### src/rtl/btn_pkg.sv
// rtl/btn_pkg.sv - shared state type and constant helpers for the button array
package btn_pkg;

    typedef enum logic [1:0] {
        ST_IDLE,
        ST_HELD,
        ST_LONG,
        ST_REPEAT
    } state_t;

    function automatic int sel_const(input int sim, input int hw_val, input int sim_val);
        return (sim != 0) ? sim_val : hw_val;
    endfunction

    // Never returns 0 so that every counter has at least one bit.
    function automatic int clog2(input longint v);
        int     r;
        longint p;
        r = 0;
        p = 1;
        while (p < v) begin
            p = p << 1;
            r++;
        end
        return (r == 0) ? 1 : r;
    endfunction

endpackage

### src/rtl/button_array_processor_channel.sv
// rtl/button_array_processor_channel.sv - one button: synchroniser, debouncer, hold FSM
module button_channel
    import btn_pkg::*;
#(
    parameter int DEB  = 4,
    parameter int LONG = 16,
    parameter int RPT  = 8
) (
    input  logic clk,
    input  logic reset,
    input  logic button_in,
    input  logic repeat_en,
    output logic level,
    output logic press,
    output logic release_pulse,
    output logic long_press
);

    localparam int DW = clog2(DEB + 1);
    localparam int HW = clog2(((LONG > RPT) ? LONG : RPT) + 1);

    logic          sync0_q, sync0_d, sync1_q, sync1_d;
    logic          stable_q, stable_d, level_q, level_d;
    logic [DW-1:0] deb_cnt_q, deb_cnt_d;
    logic [HW-1:0] hold_cnt_q, hold_cnt_d;
    state_t        state_q, state_d;
    logic          press_q, press_d, release_q, release_d, long_q, long_d;
    logic          rise, fall;

    always_comb begin
        sync0_d   = button_in;
        sync1_d   = sync0_q;
        stable_d  = stable_q;
        deb_cnt_d = '0;
        if (sync1_q != stable_q) begin
            if (deb_cnt_q == DW'(DEB - 1)) stable_d = ~stable_q;
            else                           deb_cnt_d = deb_cnt_q + 1'b1;
        end

        // level_q trails stable_q by a cycle, so their difference marks a debounced edge.
        level_d    = stable_q;
        rise       = stable_q & ~level_q;
        fall       = ~stable_q & level_q;
        state_d    = state_q;
        hold_cnt_d = hold_cnt_q;
        press_d    = 1'b0;
        release_d  = 1'b0;
        long_d     = 1'b0;

        if (fall) begin
            state_d    = ST_IDLE;
            release_d  = 1'b1;
            hold_cnt_d = '0;
        end else begin
            case (state_q)
                ST_IDLE: begin
                    if (rise) begin
                        state_d    = ST_HELD;
                        press_d    = 1'b1;
                        hold_cnt_d = '0;
                    end
                end
                ST_HELD: begin
                    if (hold_cnt_q == HW'(LONG - 1)) begin
                        state_d    = ST_LONG;
                        long_d     = 1'b1;
                        hold_cnt_d = '0;
                    end else begin
                        hold_cnt_d = hold_cnt_q + 1'b1;
                    end
                end
                ST_LONG: begin
                    hold_cnt_d = '0;
                    if (repeat_en) begin
                        state_d = ST_REPEAT;
                        press_d = 1'b1;
                    end
                end
                default: begin
                    if (!repeat_en) begin
                        state_d    = ST_LONG;
                        hold_cnt_d = '0;
                    end else if (hold_cnt_q == HW'(RPT - 1)) begin
                        press_d    = 1'b1;
                        hold_cnt_d = '0;
                    end else begin
                        hold_cnt_d = hold_cnt_q + 1'b1;
                    end
                end
            endcase
        end
    end

    always_ff @(posedge clk) begin
        if (reset) begin
            sync0_q    <= 1'b0;
            sync1_q    <= 1'b0;
            stable_q   <= 1'b0;
            level_q    <= 1'b0;
            deb_cnt_q  <= '0;
            hold_cnt_q <= '0;
            state_q    <= ST_IDLE;
            press_q    <= 1'b0;
            release_q  <= 1'b0;
            long_q     <= 1'b0;
        end else begin
            sync0_q    <= sync0_d;
            sync1_q    <= sync1_d;
            stable_q   <= stable_d;
            level_q    <= level_d;
            deb_cnt_q  <= deb_cnt_d;
            hold_cnt_q <= hold_cnt_d;
            state_q    <= state_d;
            press_q    <= press_d;
            release_q  <= release_d;
            long_q     <= long_d;
        end
    end

    assign level         = level_q;
    assign press         = press_q;
    assign release_pulse = release_q;
    assign long_press    = long_q;

endmodule

### src/rtl/button_array_processor.sv
// rtl/button_array_processor.sv - N independent debounced button channels
module button_array_processor
    import btn_pkg::*;
#(
    parameter int N        = 4,
    parameter int sim      = 0,
    parameter int DEB_HW   = 1000000,
    parameter int DEB_SIM  = 4,
    parameter int LONG_HW  = 50000000,
    parameter int LONG_SIM = 16,
    parameter int RPT_HW   = 10000000,
    parameter int RPT_SIM  = 8
) (
    input  logic         clk,
    input  logic         reset,
    input  logic [N-1:0] ButtonIn,
    input  logic [N-1:0] repeat_en,
    output logic [N-1:0] level,
    output logic [N-1:0] press,
    output logic [N-1:0] release_pulse,
    output logic [N-1:0] long_press
);

    localparam int DEB  = sel_const(sim, DEB_HW, DEB_SIM);
    localparam int LONG = sel_const(sim, LONG_HW, LONG_SIM);
    localparam int RPT  = sel_const(sim, RPT_HW, RPT_SIM);

    for (genvar g = 0; g < N; g++) begin : g_ch
        button_channel #(
            .DEB  (DEB),
            .LONG (LONG),
            .RPT  (RPT)
        ) u_ch (
            .clk           (clk),
            .reset         (reset),
            .button_in     (ButtonIn[g]),
            .repeat_en     (repeat_en[g]),
            .level         (level[g]),
            .press         (press[g]),
            .release_pulse (release_pulse[g]),
            .long_press    (long_press[g])
        );
    end

endmodule

### config.mk
export PLATFORM = ihp-sg13g2
export DESIGN_NAME = button_array_processor
export DESIGN_NICKNAME = d
export VERILOG_FILES = /design/src/rtl/btn_pkg.sv /design/src/rtl/button_array_processor_channel.sv /design/src/rtl/button_array_processor.sv
export SDC_FILE = /design/constraint.sdc
export NUM_CORES = 1
export LEC_CHECK = 0
export BUFFER_PORTS_ARGS = -buffer_cell sg13g2_buf_1
export CORE_MARGIN = 24
export CORE_UTILIZATION = 40
export DETAILED_ROUTE_END_ITERATION = 12
export PLACE_DENSITY = 0.65
export SETUP_SLACK_MARGIN = 0.2
export SLEW_MARGIN = 40
export SYNTH_ARGS = -nofsm -noshare
export SYNTH_HDL_FRONTEND = slang
export SYNTH_SLANG_ARGS = --single-unit
export TNS_END_PERCENT = 20
### constraint.sdc
create_clock -name clk -period 1.6 [get_ports clk]
set_input_delay 0.08 -clock clk [delete_from_list [all_inputs] [get_ports clk]]
set_output_delay 0.08 -clock clk [all_outputs]
set_load 0.01 [all_outputs]
==> flow_summary.yaml, run 1 <==
clocking:
  cts_made_buffers: 33
  cts_buffer_depth: 3
  cts_htree_levels: 2
  root_buffer: "buf_8"
  cts_sinks: 220
  clk_latency_ps: 300
  cts_tree: "built"
  clk_pin_slew_ps: 30
grt:
  grt_first_pass_wirelength_um: 49400
  antenna_found_initial: 0
  track_usage_pct: 5.15
  grt_pass1_vias: 8398
  overflow: 0
  grt_max_degree: 9
power_and_ir_drop:
  leakage_nw: 1760
  powerDensity_mw_per_mm2: 494
  peakVddDrop_mv: 6.22
synth:
  ys_types: 36
  ys_warn_count: 1
  synthCells: 1235
  synthTopCellsByArea: "dfrbpq_1 (52%), nor2_1 (7.4%), xor2_1 (6.5%)"
  synth_most_common_cell: "dfrbpq_1"
  yosys-top-cells-count: "dfrbpq_1 (220), nor2_1 (212), xor2_1 (93)"
  yosys.area.top_type: "dfrbpq_1"
  yosysSeqAreaShare_pct: 52.0
  synth-seq-cells: 220
  synth_top_cell_area_share_pct: 52.0
  netlist_area_mm2: 0.0207
  avgSynthCellArea_um2: 16.8
  ys.flop_type: "dfrbpq_1"
floorplan:
  rows: 59
  fp.dieW_um: 276
  die_h_um: 276
  coreArea_mm2: 0.0507
  io_pins: 26
  start_util_pct: 40.8
  dieArea_mm2: 0.0759
  taps: 0
worst_setup_path:
  worst-r2r-cell-count: 5
  end_kind: "register"
  start_kind: "register"
  path_class: "reg -> reg"
  critPathMaxFanout: 6
  r2r_start: "g_ch[0].u_ch.hold_cnt_q[23]"
  startpoint: "g_ch[0].u_ch.hold_cnt_q[23]"
  required_ps: 1780
  critPathArrivalTime_ps: 1600
sta:
  maxSlewViolCount: 0
  drv_fanout: 0
  tightest_slew_ps: 358
  period_needed_ps: 1420
  finalHoldViolations: 0
  slew-limit-headroom_pct: 85.7
  finClkSkew_ps: 9.53
  setup_tns_ps: 0
  fin_crit_sh_pct: 88.5
  fmax_mhz: 706
  holdWs_ps: 78.2
  rsz0062_at_grt: "yes"
  setup_violations: 0
cells_and_area:
  n_fill_cell: 2987
  drive_above_1_share_pct: 6.85
  layout.nets: 1543
  num_antenna_cells: 0
  design_area_mm2: 0.0241
  synthToLayoutAreaGrowth_pct: 16.6
hold_path:
  worstHoldPathType: "in -> reg"
  hold_start: "repeat_en[2]"
  min_path_cells: 4
run:
  cap_violations: 0
route:
  routed_wl_um: 30500
  wl_metal3_um: 13000
  metal2Wirelength_um: 16900
  drcViolationCount: 0
  wire_per_inst_um: 19.9
  drt-pass1-iter-count: 4
  wl_metal4_um: 564
  antenna_left: 0
  via_per_inst: 5.50
  drtIter0Drc: 340
  route.vias.total: 8421
  highest_layer: "Metal4"
placed_design:
  globalplace.congestion: 0.482
  port_buffers: 25
  dpl_cell_area_mm2: 0.0221
  dpl.hpwl_um: 22300
outcome:
  status: "complete, no violations"
-- area by class of cell --
cell class | count | area (µm²) | area share (%)
inverters | 41 | 223 | 0.924
clock inverters | 1 | 10.9 | 0.0451
flip-flops and latches | 220 | 10800 | 44.8
multi-input cells | 879 | 8990 | 37.2
clock buffers | 33 | 1390 | 5.75
repair buffers | 138 | 1120 | 4.66
tie cells | 220 | 1600 | 6.61
-- worst max-delay path, cell delays in order, from the launching register on --
cell	delay, ps
dfrbpq_1	220
and4_1	220
nand4_1	200
nor4_1	280
a21o_1	280
o21ai_1	100
-- final timing paths --
| path | end | slack (ps) |
|---|---|---|
| setup / recovery | g_ch[0].u_ch.hold_cnt_q[14] | 180 |
| hold / removal | g_ch[2].u_ch.press | 80 |
| setup reg to reg | g_ch[0].u_ch.hold_cnt_q[14] | 180 |
| hold reg to reg | g_ch[0].u_ch.sync1_q | 260 |
-- flip-flops by register name (all words and copies together), names as in the netlist --
name	flops
g_ch.u_ch.deb_cnt_q	80
g_ch.u_ch.hold_cnt_q	104
g_ch.u_ch.level	4
g_ch.u_ch.level_d	4
g_ch.u_ch.long_press	4
g_ch.u_ch.press	4
g_ch.u_ch.release_pulse	4
g_ch.u_ch.state_q	8
g_ch.u_ch.sync0_q	4
g_ch.u_ch.sync1_q	4
-- metal layers --
| layer | vias to the layer above | GRT usage, % |
|---|---|---|
| Metal5 | - | 0 |
| Metal2 | 3644 | 12.9 |
| Metal4 | 0 | 0.0337 |
| Metal3 | 127 | 8.17 |
| Metal1 | 4650 | - |
-- kinds of logic (layout without fill, tap and decap cells) --
kind of cell / count (synthesis) / count (layout) / synth area share (%)
AND/OR/NAND/NOR: 633 / 633 / 27.4
multiplexers: 4 / 4 / 0.350
AO/OA/AOI/OAI: 83 / 83 / 3.92
flip-flops: 220 / 220 / 52.0
other: 1 / 220 / 0.0350
XOR/XNOR: 159 / 159 / 11.1
buffers and inverters: 135 / 213 / 5.10
-- power by group --
part / total [mW] / switching [mW] / internal, mW
combinational: 0.160 / 0.123 / 0.0369
sequential: 7.47 / 0.00504 / 7.46
clock: 4.31 / 1.54 / 2.76
total: 11.9 / 1.67 / 10.3
-- metrics by stage --
stage	instances	worst slack, ps	util [%]	power, mW
after global placement	1444	124	43.5	7.67
after CTS	1489	151	46.6	12.0
after detailed placement	1444	73.5	43.5	7.67
final	1532	183	47.6	11.9
after global routing	1532	115	47.6	12.3
after floorplan	1454	213	-	7.64
-- placed cells by master (no fill, tap or decap), drive strengths merged --
master and count:
or3 8, dlygate4sd3 7, o21ai 32, nand4 54, nand2 89, dfrbpq 220, a21o 12, a21oi 35
nor4 36, nand2b 27, nand3b 4, inv 42, nand3 69, nor2 214, nor3 32, or4 5
mux2 4, a22oi 3, and4 24, and2 26, nor2b 24, a221oi 1, xor2 93, tiehi 220
or2 10, xnor2 66, buf 164, and3 11
-- repair_timing --
item                                    4_1_cts  5_1_grt
pin swaps                                     2       27
gates resized for setup                       5       39
hold buffers                                  7        0
endpoints found under the setup margin       41      129
setup buffers                                 4       43
endpoints found under the hold margin         7        0
Note: power is estimated with default switching activity, not from simulation.
==> run 2: changes to the inputs <==
--- a/config.mk
+++ b/config.mk
@@ -9,6 +9,7 @@
 export CORE_MARGIN = 24
 export CORE_UTILIZATION = 40
 export DETAILED_ROUTE_END_ITERATION = 12
+export GPL_TIMING_DRIVEN = 0
 export PLACE_DENSITY = 0.65
 export SETUP_SLACK_MARGIN = 0.2
 export SLEW_MARGIN = 40
==> run 2 against run 1 <==
  * Register-to-register slack worse by 150 ps
  * Cell area up 6.3%
  * Die area is the same
  * First-iteration DRC count grew 18%
  * Clock-buffer cell count stayed put
  * Non-clock buffer count is 99 higher
  * Sequential cell count stayed put
  * Fmax down 9.5%
==> flow_summary.yaml, run 2 (synthesis results as in run 1) <==
clocking:
  cts_sinks: 220
  clk_latency_ps: 300
  cts_made_buffers: 33
  cts_buffer_depth: 3
  root_buffer: "buf_8"
  cts_htree_levels: 2
  cts_tree: "built"
  clk_pin_slew_ps: 30
sta:
  fmax_mhz: 639
  finClkSkew_ps: 5.12
  fin_crit_sh_pct: 97.8
  tightest_slew_ps: 355
  rsz0062_at_grt: "yes"
  drv_fanout: 0
  period_needed_ps: 1570
  finalHoldViolations: 0
  maxSlewViolCount: 0
  setup_violations: 0
  slew-limit-headroom_pct: 85.8
worst_setup_path:
  r2r_start: "g_ch[3].u_ch.hold_cnt_q[3]"
  crit_family: "buffers and inverters"
  required_ps: 1790
  end_kind: "register"
  start_kind: "register"
  critPathMaxFanout: 2
  critPathArrivalTime_ps: 1750
  startpoint: "g_ch[3].u_ch.hold_cnt_q[3]"
  worst_path_max_delay_cell: "dfrbpq_1"
  crit_buf_inv: 6
  path_class: "reg -> reg"
  max_stage_delay_ps: 190
  worst_path_most_repeated_cell: "buf_2"
  path_cells: "buf_8 -> nand4_1 -> buf_2 -> buf_2 -> nor2_2 -> nand4_1 -> a22oi_1 -> buf_2 -> buf_8 -> buf_1 -> o21ai_1 -> a21o_1"
power_and_ir_drop:
  peakVddDrop_mv: 9.19
  total_power_mw: 12.0
  leakage_nw: 1700
  powerDensity_mw_per_mm2: 467
grt:
  grt_first_pass_wirelength_um: 51900
  grt_max_degree: 9
  grt_pass1_vias: 8685
  antenna_found_initial: 0
  track_usage_pct: 5.44
  overflow: 0
floorplan:
  io_pins: 26
  die_h_um: 276
  coreArea_mm2: 0.0507
  dieArea_mm2: 0.0759
  taps: 0
  rows: 59
  start_util_pct: 40.8
  fp.dieW_um: 276
cells_and_area:
  n_fill_cell: 2888
  synthToLayoutAreaGrowth_pct: 23.9
  largest_reg_flops: 104
  largest_registers: "g_ch.u_ch.hold_cnt_q: 104 flops, g_ch.u_ch.deb_cnt_q: 80 flops, g_ch.u_ch.state_q: 8 flops"
  layout_commonest_cell: "tiehi"
  layout.nets: 1642
  drive_above_1_share_pct: 12.0
  final_cell_mix: "tiehi (220), nor2_1 (202), dfrbpq_1 (201)"
  largest_register: "g_ch.u_ch.hold_cnt_q"
  num_antenna_cells: 0
  design_area_mm2: 0.0257
placed_design:
  port_buffers: 25
  dpl_cell_area_mm2: 0.0226
  dpl.hpwl_um: 22800
  globalplace.congestion: 0.471
route:
  drcViolationCount: 0
  route.vias.total: 8764
  via_per_inst: 5.37
  drt-pass1-iter-count: 5
  routed_wl_um: 31900
  drtIter0Drc: 402
  antenna_left: 0
  wire_per_inst_um: 19.5
hold_path:
  worstHoldPathType: "in -> reg"
  hold_start: "reset"
run:
  cap_violations: 0
outcome:
  status: "complete, no violations"
==> run 2: layer usage <==
| metal | wire [µm] | vias to the layer above | GRT usage, % |
|---|---|---|---|
| Metal1 | - | 4859 | - |
| Metal2 | 18000 | 3801 | 13.8 |
| Metal3 | 13300 | 104 | 8.45 |
| Metal4 | 494 | 0 | 0.0618 |
| Metal5 | 0 | - | 0 |
==> run 2: per-stage QoR <==
stage | hold WS (ps) | TNS [ps] | instances | util [%] | setup WS [ps]
6_report | 57.2 | 0 | 1631 | 50.6 | 35.0
5_1_grt | 57.6 | -415 | 1631 | 50.6 | -68.9
3_5_place_dp | 231 | -11300 | 1501 | 44.6 | -438
4_1_cts | 41.4 | 0 | 1581 | 48.6 | 27.6
2_1_floorplan | 170 | 0 | 1454 | - | 213
3_3_place_gp | 231 | -1410 | 1479 | 44.3 | -102
==> run 2: worst paths after layout <==
path	end	slack (ps)	cells past startpoint
max	g_ch[3].u_ch.hold_cnt_q[7]	30	12
min	g_ch[2].u_ch.deb_cnt_q[5]	60	3
max reg2reg	g_ch[3].u_ch.hold_cnt_q[7]	30	12
min reg2reg	g_ch[2].u_ch.sync1_q	260	1
==> run 2: worst reg2reg max path: cells and delay by family (launching register included) <==
kind / cells / stage delay [ps]
buffers and inverters: 6 / 560
AND/OR/NAND/NOR: 3 / 360
AO/OA/AOI/OAI: 3 / 360
flip-flops: 1 / 190
==> run 2: layout make-up <==
class                      count  area, µm²  share of cell area, %
sequential                   220      10800                   42.1
multi-input combinational    879       9140                   35.6
tie                          220       1600                   6.22
clock buffer                  33       1390                   5.41
timing repair buffer         143       1360                   5.28
buffer                        94       1120                   4.38
inverter                      41        225                  0.877
clock inverter                 1       10.9                 0.0424
==> run 2: where the power goes <==
group	total (mW)	switching (mW)	internal (mW)
clock network	4.31	1.55	2.76
registers	7.47	0.00426	7.46
logic	0.193	0.134	0.0584
total	12.0	1.69	10.3
==> run 2: timing repair <==
action / CTS / global route
hold buffers: 7 / 0
endpoints found under the setup margin: 136 / 140
setup buffers: 39 / 50
pin swaps: 18 / 71
resized for setup: 43 / 122
endpoints found under the hold margin: 7 / 0
==> run 3: changes to the inputs <==
--- a/config.mk
+++ b/config.mk
@@ -7,10 +7,10 @@
 export LEC_CHECK = 0
 export BUFFER_PORTS_ARGS = -buffer_cell sg13g2_buf_1
 export CORE_MARGIN = 24
-export CORE_UTILIZATION = 40
+export CORE_UTILIZATION = 25
 export DETAILED_ROUTE_END_ITERATION = 12
 export GPL_TIMING_DRIVEN = 0
-export PLACE_DENSITY = 0.65
+export PLACE_DENSITY = 0.47
 export SETUP_SLACK_MARGIN = 0.2
 export SLEW_MARGIN = 40
 export SYNTH_ARGS = -nofsm -noshare
==> run 3 against run 2 <==
  * Cell count decreased by 0.80%
  * Clock skew is 3.0 ps higher
  * Register-to-register slack improved by 80 ps
  * Cell area down 0.97%
  * Die area grew 49%
  * Worst setup slack better by 77 ps
  * Core utilization fell by 19 points
  * Non-clock buffer count fell by 13
  * Largest cell class unchanged
==> flow_summary.yaml, run 3 (synthesis results as in run 1) <==
outcome:
  status: "complete, no violations"
route:
  wire_per_inst_um: 20.7
  antenna_left: 0
  routed_wl_um: 33500
  drtIter0Drc: 259
  drcViolationCount: 0
  route.vias.total: 8555
  drt-pass1-iter-count: 4
  via_per_inst: 5.29
floorplan:
  dieArea_mm2: 0.113
  start_util_pct: 25.4
  fp.dieW_um: 336
  coreArea_mm2: 0.0815
  die_h_um: 336
  io_pins: 26
  taps: 0
  rows: 75
grt:
  track_usage_pct: 3.91
  antenna_found_initial: 0
  grt_first_pass_wirelength_um: 54100
  overflow: 0
  grt_max_degree: 9
  grt_pass1_vias: 8816
placed_design:
  port_buffers: 25
  dpl.hpwl_um: 24100
  globalplace.congestion: 0.464
sta:
  fin_crit_sh_pct: 93.0
  finClkSkew_ps: 8.08
  fmax_mhz: 672
  rsz0062_at_grt: "yes"
  period_needed_ps: 1490
  slew-limit-headroom_pct: 87.0
  finalHoldViolations: 0
  tightest_slew_ps: 327
  drv_fanout: 0
  maxSlewViolCount: 0
  setup_violations: 0
  holdWs_ps: 64.5
cells_and_area:
  final_core_util_pct: 31.2
  layout.nets: 1629
  largest_registers: "g_ch.u_ch.hold_cnt_q: 104 flops, g_ch.u_ch.deb_cnt_q: 80 flops, g_ch.u_ch.state_q: 8 flops"
  drive_above_1_share_pct: 11.2
  synthToLayoutAreaGrowth_pct: 22.7
  largest_register: "g_ch.u_ch.hold_cnt_q"
  layout_commonest_cell: "tiehi"
  final_cell_mix: "tiehi (220), nor2_1 (210), dfrbpq_1 (200)"
  largest_reg_flops: 104
  num_antenna_cells: 0
power_and_ir_drop:
  powerDensity_mw_per_mm2: 484
  leakage_nw: 3600
  total_power_mw: 12.3
  peakVddDrop_mv: 7.43
clocking:
  cts_sinks: 220
  clk_pin_slew_ps: 30
  clk_latency_ps: 260
  cts_made_buffers: 33
  root_buffer: "buf_16"
  cts_htree_levels: 2
  cts_buffer_depth: 3
  cts_tree: "built"
worst_setup_path:
  worst-r2r-cell-count: 11
  path_class: "reg -> reg"
  worst_path_max_delay_cell: "dfrbpq_1"
  critPathArrivalTime_ps: 1630
  critPathMaxFanout: 6
  path_cells: "buf_8 -> nand4_1 -> buf_2 -> buf_2 -> buf_1 -> nor3_2 -> and4_1 -> buf_8 -> nand3_1 -> nor4_1 -> or3_1"
  end_kind: "register"
  start_kind: "register"
  max_stage_delay_ps: 180
  cp.depth: 11
  crit_family: "simple AND/OR/NAND/NOR gates"
  required_ps: 1740
  crit_buf_inv: 5
hold_path:
  min_path_cells: 3
  worstHoldPathType: "in -> reg"
run:
  cap_violations: 0
[run 3: final cells by class]
type                            instances  area, µm²
Buffer                                 94        943
Clock buffer                           33       1500
Clock inverter                          1       10.9
Fill cell                            5453      56100
Inverter                               41        227
Multi-Input combinational cell        879       9100
Sequential cell                       220      10800
Tie cell                              220       1600
Timing Repair Buffer                  130       1210
[run 3: through the flow]
step | setup WS (ps) | setup TNS [ps] | cells | cell area, µm²
floorplan | 213 | 0 | 1454 | 22300
global placement | -183 | -3650 | 1479 | 22500
detailed placement | -563 | -18310 | 1501 | 22600
CTS | 90.9 | 0 | 1581 | 24900
global route | 15.0 | 0 | 1618 | 25400
finish | 112 | 0 | 1618 | 25400
[run 3: power breakdown]
group,switching (mW),internal [mW]
Combinational,0.134,0.0486
Sequential,0.00382,7.47
Clock,1.63,3.01
[run 3: per-layer routing]
layer	global-route usage, %	share of wire [%]	up-vias	wire length (µm)
Metal1	-	-	4825	-
Metal5	0	0	-	0
Metal3	6.46	44	50	14800
Metal2	9.48	55	3680	18500
Metal4	0	0.66	0	220
[run 3: timing repair]
action	CTS	global route
hold buffers	4	0
pin swaps	24	31
setup endpoints to repair	150	117
setup buffers	42	37
gates resized for setup	70	61
hold endpoints to repair	4	0
[run 3: worst paths after layout]
path                         startpoint                          end  slack (ps)
max reg2reg  g_ch[3].u_ch.hold_cnt_q[3]  g_ch[3].u_ch.hold_cnt_q[25]         110
min                        repeat_en[1]      g_ch[1].u_ch.state_q[0]          60
min reg2reg        g_ch[1].u_ch.sync0_q         g_ch[1].u_ch.sync1_q         260
max          g_ch[3].u_ch.hold_cnt_q[3]  g_ch[3].u_ch.hold_cnt_q[25]         110
[run 3: worst reg2reg max path: cells and delay by family, from the launching register on]
| family | cells | stage delay, ps |
|---|---|---|
| flip-flops | 1 | 180 |
| AND/OR/NAND/NOR | 6 | 720 |
| buffers and inverters | 5 | 440 |
